**src/rtl/tdm_demux1to4.sv**
```systemverilog
// ---------------------------------------------------------------------------
// tdm_demux1to4
//   Receive end of a 4-slot TDM link. Slot words arrive one per enable
//   strobe, with a frame-sync flag marking slot 0. A slot counter tracks the
//   position within the frame, and shadow registers collect slots 0..2. On
//   slot 3 the whole frame is presented on y as four parallel channel words.
//   The block also keeps a good-frame counter that drives a lock flag, and it
//   flags alignment errors (missing or early sync).
//
// Parameters
//   W           width of one slot word
//   LOCK_FRAMES consecutive good frames before lock asserts (1..15)
//
// Ports
//   clk   in   system clock, rising edge
//   rst   in   synchronous active-high reset
//   en    in   slot strobe; d and fs are sampled only when en=1
//   d     in   slot data word [W-1:0]
//   fs    in   frame sync, high with the slot-0 word
//   y     out  last complete frame, slot 0 in the LSBs [4*W-1:0]
//   s     out  index of the next slot expected
//   vld   out  one-cycle pulse, y holds a new frame
//   lock  out  frame alignment stable
//   err   out  one-cycle pulse, alignment error detected
// ---------------------------------------------------------------------------
module tdm_demux1to4 #(
   parameter int W           = 1,
   parameter int LOCK_FRAMES = 2
) (
   input  logic           clk,
   input  logic           rst,
   input  logic           en,
   input  logic [W-1:0]   d,
   input  logic           fs,
   output logic [4*W-1:0] y,
   output logic [1:0]     s,
   output logic           vld,
   output logic           lock,
   output logic           err
);

   localparam logic [0:0] ST_HUNT  = 1'b0;
   localparam logic [0:0] ST_SYNC  = 1'b1;
   localparam logic [3:0] GOOD_MAX = 4'(LOCK_FRAMES);

   logic [0:0]     state_q, state_d;
   logic [1:0]     s_q, s_d;
   logic [W-1:0]   sh0_q, sh0_d;
   logic [W-1:0]   sh1_q, sh1_d;
   logic [W-1:0]   sh2_q, sh2_d;
   logic [4*W-1:0] y_q, y_d;
   logic [3:0]     good_q, good_d;
   logic           vld_q, vld_d;
   logic           err_q, err_d;
   logic           lock_q, lock_d;
   logic [3:0]     good_inc;

   always_comb begin
      // NOTE: every signal gets a default first, so no path leaves one unassigned (no latches).
      state_d  = state_q;
      s_d      = s_q;
      sh0_d    = sh0_q;
      sh1_d    = sh1_q;
      sh2_d    = sh2_q;
      y_d      = y_q;
      good_d   = good_q;
      lock_d   = lock_q;
      vld_d    = 1'b0;
      err_d    = 1'b0;
      good_inc = (good_q == GOOD_MAX) ? good_q : good_q + 4'd1;

      if (en) begin
         if (state_q == ST_HUNT) begin
            // While hunting, only a sync word is accepted. It starts a frame.
            if (fs) begin
               sh0_d   = d;
               s_d     = 2'd1;
               state_d = ST_SYNC;
            end
         end else if (fs) begin
            // A sync word anywhere other than slot 0 aborts the partial frame.
            // It is still a valid slot 0, so a new frame starts right away.
            if (s_q != 2'd0) begin
               err_d  = 1'b1;
               good_d = 4'd0;
               lock_d = 1'b0;
            end
            sh0_d = d;
            s_d   = 2'd1;
         end else if (s_q == 2'd0) begin
            // Slot 0 arrived without sync: alignment lost, so hunt again.
            err_d   = 1'b1;
            good_d  = 4'd0;
            lock_d  = 1'b0;
            state_d = ST_HUNT;
         end else begin
            case (s_q)
               2'd1: begin
                  sh1_d = d;
                  s_d   = 2'd2;
               end
               2'd2: begin
                  sh2_d = d;
                  s_d   = 2'd3;
               end
               default: begin
                  y_d    = {d, sh2_q, sh1_q, sh0_q};
                  vld_d  = 1'b1;
                  s_d    = 2'd0;
                  good_d = good_inc;
                  if (good_inc == GOOD_MAX) lock_d = 1'b1;
               end
            endcase
         end
      end
   end

   always_ff @(posedge clk) begin
      // NOTE: state registers use non-blocking assignments, so every flop samples pre-edge values.
      if (rst) begin
         state_q <= ST_HUNT;
         s_q     <= 2'd0;
         sh0_q   <= '0;
         sh1_q   <= '0;
         sh2_q   <= '0;
         y_q     <= '0;
         good_q  <= 4'd0;
         vld_q   <= 1'b0;
         err_q   <= 1'b0;
         lock_q  <= 1'b0;
      end else begin
         state_q <= state_d;
         s_q     <= s_d;
         sh0_q   <= sh0_d;
         sh1_q   <= sh1_d;
         sh2_q   <= sh2_d;
         y_q     <= y_d;
         good_q  <= good_d;
         vld_q   <= vld_d;
         err_q   <= err_d;
         lock_q  <= lock_d;
      end
   end

   assign y    = y_q;
   assign s    = s_q;
   assign vld  = vld_q;
   assign lock = lock_q;
   assign err  = err_q;

endmodule

```
**config.mk**
```make
export PLATFORM = asap7
export DESIGN_NAME = tdm_demux1to4
export DESIGN_NICKNAME = d
export VERILOG_FILES = /design/src/rtl/tdm_demux1to4.sv
export SDC_FILE = /design/constraint.sdc
export NUM_CORES = 1
export LEC_CHECK = 0
export BUFFER_PORTS_ARGS = -buffer_cell BUFx4_ASAP7_75t_R
export CAP_MARGIN = 20
export CORE_ASPECT_RATIO = 0.75
export CORE_MARGIN = 3
export CORE_UTILIZATION = 55
export CORNER = WC
export DETAILED_ROUTE_END_ITERATION = 8
export PLACE_DENSITY = 0.8
export SETUP_SLACK_MARGIN = 30.0
export SLEW_MARGIN = 30
export SYNTH_ARGS = -nofsm -noshare
export SYNTH_HDL_FRONTEND = slang
export SYNTH_SLANG_ARGS = --single-unit
```
**constraint.sdc**
```tcl
# times in ps, capacitances in fF
create_clock -name clk -period 410 [get_ports clk]
set_input_delay 123 -clock clk [delete_from_list [all_inputs] [get_ports clk]]
set_output_delay 123 -clock clk [all_outputs]
set_load 1 [all_outputs]
```
==> results of run 1 <==
[state kept, by name (all words and copies together), names as in the netlist]
name,count
vld,1
s,2
good_q,4
sh1_q,1
state_q,1
sh2_q,1
y,4
lock,1
err,1
sh0_q,1
[synthesized netlist by cell type, drive strengths merged]
master,n,area [sq um]
INV,18,0.816
DFFHQN,17,4.96
BUF,14,1.27
NAND2,12,1.05
AO21,7,0.612
OA211,7,0.816
AND3,6,0.525
AOI21,6,0.700
OR3,5,0.437
AND2,3,0.262
OR5,3,0.350
AND4,2,0.204
XNOR2,2,0.321
AO31,1,0.233
AOI211,1,0.175
AOI221,1,0.204
NOR2,1,0.0875
OA21,1,0.102
OAI21,1,0.117
OR2,1,0.0875
OR4,1,0.102
XOR2,1,0.160
[layout make-up]
class / count / area (sq um) / share of cell area
Multi-Input combinational cell: 62 / 6.55 / 0.422
Sequential cell: 17 / 4.96 / 0.320
Timing Repair Buffer: 20 / 1.87 / 0.120
Tap cell: 30 / 0.875 / 0.0564
Inverter: 18 / 0.846 / 0.0545
Clock buffer: 4 / 0.423 / 0.0273
[kinds of logic after synthesis]
logic type,count (synthesis)
buffers and inverters,32
AO/OA/AOI/OAI,25
XOR/XNOR,3
AND/OR/NAND/NOR,34
flip-flops,17
[what timing repair did]
item / CTS / global route
hold buffers: 0 / 0
pin swaps: 0 / 0
resized for setup: 0 / 1
setup buffers: 1 / 1
endpoints found under the setup margin: 1 / 1
[per-layer routing]
layer  track usage  wire length (um)  vias up
M4          0.0192                33        8
M7               0                 0        -
M1               -                 -      382
M6               0                 0        0
M2          0.0571                97      470
M5         0.00651                 6        0
M3          0.0401               104       43
[cell usage in the layout (no fill, tap or decap), types with 5 or more instances in the layout]
master and count:
AND3x1 6, AO21x1 7, AOI21x1 6, BUFx2 8, BUFx4 13, DFFHQNx1 17
INVx1 16, NAND2x1 12, OA211x2 7, OR3x1 5
[where the power goes]
group / switching, mW / leakage [nW] / internal [mW]
clock: 0.0125 / 7.07 / 0.0139
sequential: 0.000393 / 43.4 / 0.0390
combinational: 0.00473 / 162 / 0.00402
[stage by stage]
stage                      util  hold slack [ps]  setup WS [ps]  cells
after floorplan               -             90.7           20.8    111
after global placement    0.650             94.1           17.5    145
after detailed placement  0.650             96.6           13.8    145
after CTS                 0.672             85.4           33.2    150
after global routing      0.676             83.3           30.6    151
final                     0.676             85.7           39.9    151
[worst paths after layout]
kind,startpoint,endpoint,slack (ps),depth (start not counted)
worst max-delay path,s[0],s[0],40,3
worst min-delay path,rst,good_q[0],86,2
worst max register to register,s[0],y[3],52,5
worst min register to register,good_q[2],good_q[2],96,1
==> summary.md, run 1 <==
- 0.758 — max-slew headroom at the worst pin
- 0 — global-route congestion overflow total
- BUFx2 — Root Buffer
- 397 um — first-pass GRT wire length
- 67 ps — insertion delay of the later-clocked pin in the worst-skew pair
- 13 — Port Buf Inserts
- 0 — MaxCap Viol Count
- 0 — final-report hold violation count
- 18 — Starting DRT DRC Count
- 2.72 mV — Max VDD drop
- 0.218 — compound-gate portion of the synthesized area
- 14 — I/O Pins
- 1 — number of levels in the clock H-tree
- 5.95 ps — worst clock skew on the final layout
- 23.0 sq um — core area
- 0.122 sq um — Mapped Avg Cell Area
- 3 — combined buffer and inverter count along the critical path
- 4810 nW/um^2 — power per cell area
- 0 — adder and majority cell fraction of the synthesized area
- 189 um — final HPWL from detailed placement
- no — RSZ-0062 raised after global routing
- output port — Setup crit end kind
- 213 nW — leakage power
- 111 — Cells after Synth
- 11.7 um — width of the die
- 241 um — Total Routed Length
- 4 — critical path fanouts, max
- built — CTS tree
- 2 — First-pass DRT Iterations
- 370 ps — time the final worst path needs with I/O delays and setup
- 0 — Finish-stage setup viols
- 26 — Synth cell types
- 0.365 — sequential fraction of the synthesis area
- 247 ps — worst endpoint data arrival time
- 10.3 um — height of the die
- 13.6 sq um — cell area after synthesis
- 14.9 sq um — Post-Place Cell Area
- buffers and inverters — Top delay family on crit path
- 1.60 um — average detailed-routed wire length per instance
- 11 — maximum number of pins on one net before global-route repair
- 133 — fill cell instance count of the final layout
- 0.592 — initial cell density of the core
- DFFHQNx1 — worst-path cell with the longest stage delay
- 0.0354 — XOR/XNOR share of the synthesized area
- 127 — number of nets in the layout
- 17 — clock sink count
- register — sort of element at the start of the critical path
- 0 — Antenna Violating Nets Remaining
- 5.98 — vias per std cell
- 0.482 — final estimated routing congestion in global placement
- 77.4 ps — Tightest Pin Transition
- 49 ps — Clk pin slew, worst setup/hold paths
- 880 — vias in the first global route
- 14.2% — synthesis-to-finish area growth
- 0.903 — Tcrit/Tclk final
- 15 — number of core rows
- 15.5 sq um — post-route design area
- 121 sq um — floorplan die area
- 2.70 GHz — Max Clock Freq
- 0.229 — simple-gate share of the synthesized area
- 287 ps — required arrival time at the worst endpoint
- 89 ps — critical path's largest stage delay
- complete, no violations — outcome
- simple AND/OR/NAND/NOR gates — main combinational cell family by area after synthesis
- 0.0249 — Total Routing Usage GR
- 0 ps — setup tns final
- 0.0747 mW — Pwr Total
- 2 — Bufs on Longest Clock Path
- 3 — cts bufs inserted
- 0.347 — ratio of cells with drive above 1 in the final layout
- 1 — Syn. warnings
- 0 — Pins Over Slew Limit
- 0 — DRC violations left
- 0 — # diodes
- BUFx3, INVx2, BUFx4 — CP Cell Sequence
- 116 — post-synth net total
- 903 — via count
- 17 — register bit total from synthesis
- reg2out — startpoint-to-endpoint class of the critical path
- in2reg — class of the most critical hold timing path
Power figures use the tool's default switching activity.
==> run 2, diff against run 1 <==
PLACE_DENSITY = 0.86   (was 0.8)
==> run 2 against run 1 <==
Against the previous run:
- sequential power about the same
- first-iteration DRC count increased by 17%
- non-clock buffer count decreased by 1
- utilization decreased by 0.89 points
- die area unchanged
- global-route usage increased by 0.056 points
- fmax increased by 0.90%
- via count increased by 2.5%
- combinational power decreased by 1%
- critical endpoint is now s[1]
- largest power group unchanged
==> summary.md, run 2 (synthesis gave the netlist of run 1 again) <==
- 17 — clock sink count, unchanged
- DFFHQNx1 (17), INVx1 (16), BUFx4 (13), NAND2x1 (12), BUFx2 (8) — commonest cells after routing, fill and taps aside
- reg2out — startpoint-to-endpoint class of the critical path
- 48 ps — Clk pin slew, worst setup/hold paths, -2 ps
- 0.0681 mW — Pwr Total, -8.8%
- 0 — number of gates given a new drive strength after cts, unchanged
- 926 — via count, +2.5%
- 0.253 — switching part of the total, +0.0180
- 4450 nW/um^2 — power per cell area, -7.6%
- 6.56 ps — worst clock skew on the final layout, +0.611 ps
- BUFx2 — Root Buffer
- 0.291 — power share of the clock group, -0.062
- INVx1, BUFx4 — CP Cell Sequence
- 287 ps — required arrival time at the worst endpoint, about the same
- 0.492 — final estimated routing congestion in global placement, +1.9%
- DFFHQNx1 — worst-path cell with the longest stage delay
- 0 — MaxCap Viol Count, unchanged
- 14 — I/O Pins, unchanged
- 0.0506 mW — internal power of the cells, -11%
- 2 — Bufs on Longest Clock Path, unchanged
- 0 — Antenna Violating Nets Remaining, unchanged
- 0 — final-report hold violation count, unchanged
- 0 ps — setup tns final, unchanged
- 0.342 — ratio of cells with drive above 1 in the final layout, -0.00544
- 0.129 — combinational cell fraction of total power, +0.010
- 1.63 um — average detailed-routed wire length per instance, +1.9%
- 0.0255 — Total Routing Usage GR, +0.000563
- 68 ps — insertion delay of the later-clocked pin in the worst-skew pair, about the same
- 208 nW — leakage power, -2.1%
- output port — Setup crit end kind
- 32 um — routed length on M4, -3.0%
- 23.0 sq um — core area, unchanged
- M5 — max layer used
- 402 um — first-pass GRT wire length, +1.3%
- 1 — number of levels in the clock H-tree, unchanged
- 78.7 ps — Tightest Pin Transition, +1.23 ps
- 194 um — final HPWL from detailed placement, +2.5%
- 367 ps — time the final worst path needs with I/O delays and setup, -3.30 ps
- 244 um — Total Routed Length, +1.2%
- 10.3 um — height of the die, unchanged
- 2 — combined buffer and inverter count along the critical path, -1
- 0.895 — Tcrit/Tclk final, -0.00804
- 91 um — M2 Wirelength, -6.2%
- 0 — Pins Over Slew Limit, unchanged
- 0 — DRC violations left, unchanged
- 0 — number of hold buffers added after cts, unchanged
- 12.7% — synthesis-to-finish area growth
- 0.754 — max-slew headroom at the worst pin, -0.00383
- 0.592 — initial cell density of the core, unchanged
- 126 — number of nets in the layout, -0.79%
- DFFHQNx1 — most frequent standard cell in the layout excluding fill and tap cells
- 2.73 GHz — Max Clock Freq, +0.90%
- 0.0173 mW — power spent charging and discharging nets, -1.8%
- 121 sq um — floorplan die area, unchanged
- 45 ps — r2r setup slk, -7 ps
- 11 — maximum number of pins on one net before global-route repair, unchanged
- 244 ps — worst endpoint data arrival time, -3 ps
- register — sort of element at the start of the critical path
- 2.12 mV — Max VDD drop, -22%
- 881 — vias in the first global route, +0.11%
- 0.580 — register share of total power, +0.052
- flip-flops — Top delay family on crit path
- 0 — # diodes, unchanged
- in2reg — class of the most critical hold timing path
- built — CTS tree
- 100 ps — critical path's largest stage delay, +10 ps
- 2 — post-CTS setup repair buffer count, +1
- 0 — global-route congestion overflow total, unchanged
- 21 — Starting DRT DRC Count, +3
- 114 um — routed length on M3, +9.6%
- 4 — critical path fanouts, max, unchanged
- 0 — Finish-stage setup viols, unchanged
- 13 — Port Buf Inserts, unchanged
- no — RSZ-0062 raised after global routing
- complete, no violations — outcome
- 6.17 — vias per std cell, +3.2%
- 2 — First-pass DRT Iterations, unchanged
- 3 — cts bufs inserted, unchanged
- 15 — number of core rows, unchanged
- 11.7 um — width of the die, unchanged
-- run 2: power by group through the flow --
stage	Clock (mW)	Combinational, mW	Sequential [mW]
4_1_cts	0.0197	0.00874	0.0395
3_5_place_dp	0	0.00809	0.0414
2_1_floorplan	0	0.00755	0.0410
5_1_grt	0.0209	0.00922	0.0395
3_3_place_gp	0	0.00789	0.0414
6_report	0.0198	0.00879	0.0395
-- run 2: worst reg2reg max path, stage delays in order (launching register included) --
cell and delay, ps:
DFFHQNx1 95, BUFx3 44, OR5x1 90, BUFx3 51, NAND2x1 23, OA211x2 41
-- run 2: path summary, 6_finish.rpt --
| path | cells past startpoint | from | endpoint |
|---|---|---|---|
| hold / removal | 2 | rst | s[0] |
| setup / recovery | 2 | s[1] | s[1] |
| hold reg to reg | 1 | good_q[2] | good_q[2] |
| setup reg to reg | 5 | s[0] | y[3] |
-- run 2: metal layers --
metal  vias up  track usage
M7           -            0
M6           0            0
M2         488       0.0546
M5           0      0.00553
M4           9       0.0212
M3          49       0.0441
M1         380            -
-- run 2: area by class of cell --
type | count | area [sq um]
clock buffer | 4 | 0.292
timing repair buffer | 19 | 1.79
sequential | 17 | 4.96
tap | 30 | 0.875
inverter | 18 | 0.846
fill | 138 | 7.65
multi-input combinational | 62 | 6.55
-- run 2: through the flow --
step	hold WS, ps	area (sq um)	utilization	instances	setup slack (ps)
2_1_floorplan	90.7	13.7	-	111	20.8
3_3_place_gp	95.4	14.9	0.647	144	18.7
3_5_place_dp	98.5	14.9	0.647	144	12.7
4_1_cts	85.9	15.3	0.667	150	44.4
5_1_grt	82.8	15.3	0.667	150	35.9
6_report	86.0	15.3	0.667	150	43.2
==> run 3, diff against run 2 <==
CTS_BUF_LIST = BUFx16f_ASAP7_75t_R   (was default)
==> run 3 against run 2 <==
Against the previous run:
- design area up 3.6%
- sequential cell count unchanged
- highest routed layer unchanged
- largest cell class unchanged
- critical endpoint is now s[0]
- combinational power down 6.8%
- cell count down 1.3%
==> summary.md, run 3 (synthesis gave the netlist of run 1 again) <==
- complete, no violations — outcome
- 16.7% — synthesis-to-finish area growth
- INVx1 (17), DFFHQNx1 (17), BUFx4 (13), NAND2x1 (12) — commonest cells after routing, fill and taps aside
- 2 — Bufs on Longest Clock Path, unchanged
- 13 — Port Buf Inserts, unchanged
- 11.7 um — width of the die, unchanged
- 0.0258 — Total Routing Usage GR, +0.000335
- 0.666 — max-slew headroom at the worst pin, -0.0884
- s[0] — Reg2Reg Launch Point
- 0.492 — final estimated routing congestion in global placement, unchanged
- 10.3 um — height of the die, unchanged
- 15.9 sq um — post-route design area, +3.6%
- 1 — number of levels in the clock H-tree, unchanged
- 17 — clock sink count, unchanged
- 2.69 GHz — Max Clock Freq, -1.2%
- 0 — Antenna Violating Nets Remaining, unchanged
- 14.9 sq um — Post-Place Cell Area, unchanged
- 4 — count of cells along the worst register-to-register path, -1
- 194 um — final HPWL from detailed placement, unchanged
- y[3] — end of the worst register-to-register path
- no — RSZ-0062 raised after global routing
- 49 ps — insertion delay of the later-clocked pin in the worst-skew pair, -18 ps
- 371 ps — time the final worst path needs with I/O delays and setup, +4.50 ps
- 0 — number of hold buffers added after cts, unchanged
- 0.322 — ratio of cells with drive above 1 in the final layout, -0.0196
- 0.391 — register share of total power, -0.189
- 14 — I/O Pins, unchanged
- reg2reg — class of the most critical hold timing path
- 130 — fill cell instance count of the final layout, -5.8%
- 23.0 sq um — core area, unchanged
- built — CTS tree
- 0 ps — setup tns final, unchanged
- 3 — cts bufs inserted, unchanged
- 410 um — first-pass GRT wire length, +2.0%
- 41 — Starting DRT DRC Count, +95%
- 13 ps — Clk pin slew, worst setup/hold paths, -34 ps
- s[0] — crit path capture
- 121 sq um — floorplan die area, unchanged
- 873 — vias in the first global route, -0.91%
- 0.906 — Tcrit/Tclk final, +0.0110
- 4.94 mV — Max VDD drop, +130%
- 2 — First-pass DRT Iterations, unchanged
- 1.72 um — average detailed-routed wire length per instance, +5.5%
- 0 — number of gates given a new drive strength after cts, unchanged
- 62 ps — r2r setup slk, +16 ps
- 6530 nW/um^2 — power per cell area, +47%
- 0.0833 mW — internal power of the cells, +64%
- s[0] — Critical path origin
- 0 — Pins Over Slew Limit, unchanged
- 0.592 — initial cell density of the core, unchanged
- 287 ps — required arrival time at the worst endpoint, about the same
- 0 — # diodes, unchanged
- 0 — MaxCap Viol Count, unchanged
- 107 ps — Tightest Pin Transition, +28.3 ps
- BUFx16f — Root Buffer
- 0.195 — switching part of the total, -0.0588
- 6.25 — vias per std cell, +1.2%
- 254 um — Total Routed Length, +4.1%
- 925 — via count, -0.11%
- 0 — global-route congestion overflow total, unchanged
- 124 — number of nets in the layout, -1.6%
- reg2out — startpoint-to-endpoint class of the critical path
- 0.079 — combinational cell fraction of total power, -0.050
- 8 — critical path fanouts, max, +4
- 1.78 ps — worst clock skew on the final layout, -4.78 ps
- 0.530 — power share of the clock group, +0.239
- 248 ps — worst endpoint data arrival time, +5 ps
- 0 — DRC violations left, unchanged
- 0.0202 mW — power spent charging and discharging nets, +17%
- register — sort of element at the start of the critical path
- 0 — post-CTS setup repair buffer count, -2
- 0 — final-report hold violation count, unchanged
- 223 nW — leakage power, +7.2%
- 0 — Finish-stage setup viols, unchanged
- output port — Setup crit end kind
- 12.7 ps — pre-CTS worst setup slack, unchanged
- 15 — number of core rows, unchanged
- 11 — maximum number of pins on one net before global-route repair, unchanged
- 38.7 ps — final setup slack of the worst path, -4.50 ps
-- run 3: cell types whose count changed in the layout (fill, tap and decap cells not counted) --
cell	delta
BUFx3	-1
BUFx16f	+3
BUFx2	-5
INVx1	+1
-- run 3: through the flow --
step                      power [mW]  hold slack [ps]  cells   util
after floorplan               0.0485             90.7    111      -
after global routing           0.105              106    148  0.691
after global placement        0.0493             95.4    144  0.647
after CTS                      0.104             98.8    148  0.691
final                          0.104             99.5    148  0.691
after detailed placement      0.0495             98.5    144  0.647
-- run 3: worst min-delay path by stage --
stage / start / endpoint / slack (ps) / cells after the start
floorplan: good_q[2] / good_q[2] / 91 / 1
global placement: good_q[2] / good_q[2] / 95 / 1
detailed placement: good_q[2] / good_q[2] / 99 / 1
CTS: good_q[2] / good_q[2] / 99 / 1
global route: good_q[2] / good_q[2] / 106 / 1
finish: good_q[2] / good_q[2] / 100 / 1
-- run 3: power by group through the flow --
stage,registers (mW),logic [mW],clock network (mW)
2_1_floorplan,0.0410,0.00755,0
3_3_place_gp,0.0414,0.00789,0
3_5_place_dp,0.0414,0.00809,0
4_1_cts,0.0405,0.00815,0.0550
5_1_grt,0.0406,0.00856,0.0562
6_report,0.0406,0.00819,0.0549
-- run 3: final cells by class --
| cell class | count | area (sq um) | area share |
|---|---|---|---|
| inverter | 18 | 0.846 | 0.0533 |
| clock buffer | 3 | 0.962 | 0.0607 |
| sequential | 17 | 4.96 | 0.313 |
| clock inverter | 1 | 0.0437 | 0.00276 |
| multi-input combinational | 62 | 6.55 | 0.413 |
| timing repair buffer | 17 | 1.63 | 0.103 |
| tap | 30 | 0.875 | 0.0551 |
-- run 3: per-layer routing --
metal	vias up	global-route usage	wire, um
M3	64	0.0458	120
M1	376	-	-
M7	-	0	0
M6	0	0	0
M4	8	0.0202	36
M5	0	0.00455	6
M2	477	0.0560	91
-- run 3: critical path, stage by stage (launching register included) --
cell      delay, ps
DFFHQNx1        116
INVx2            34
BUFx4            48
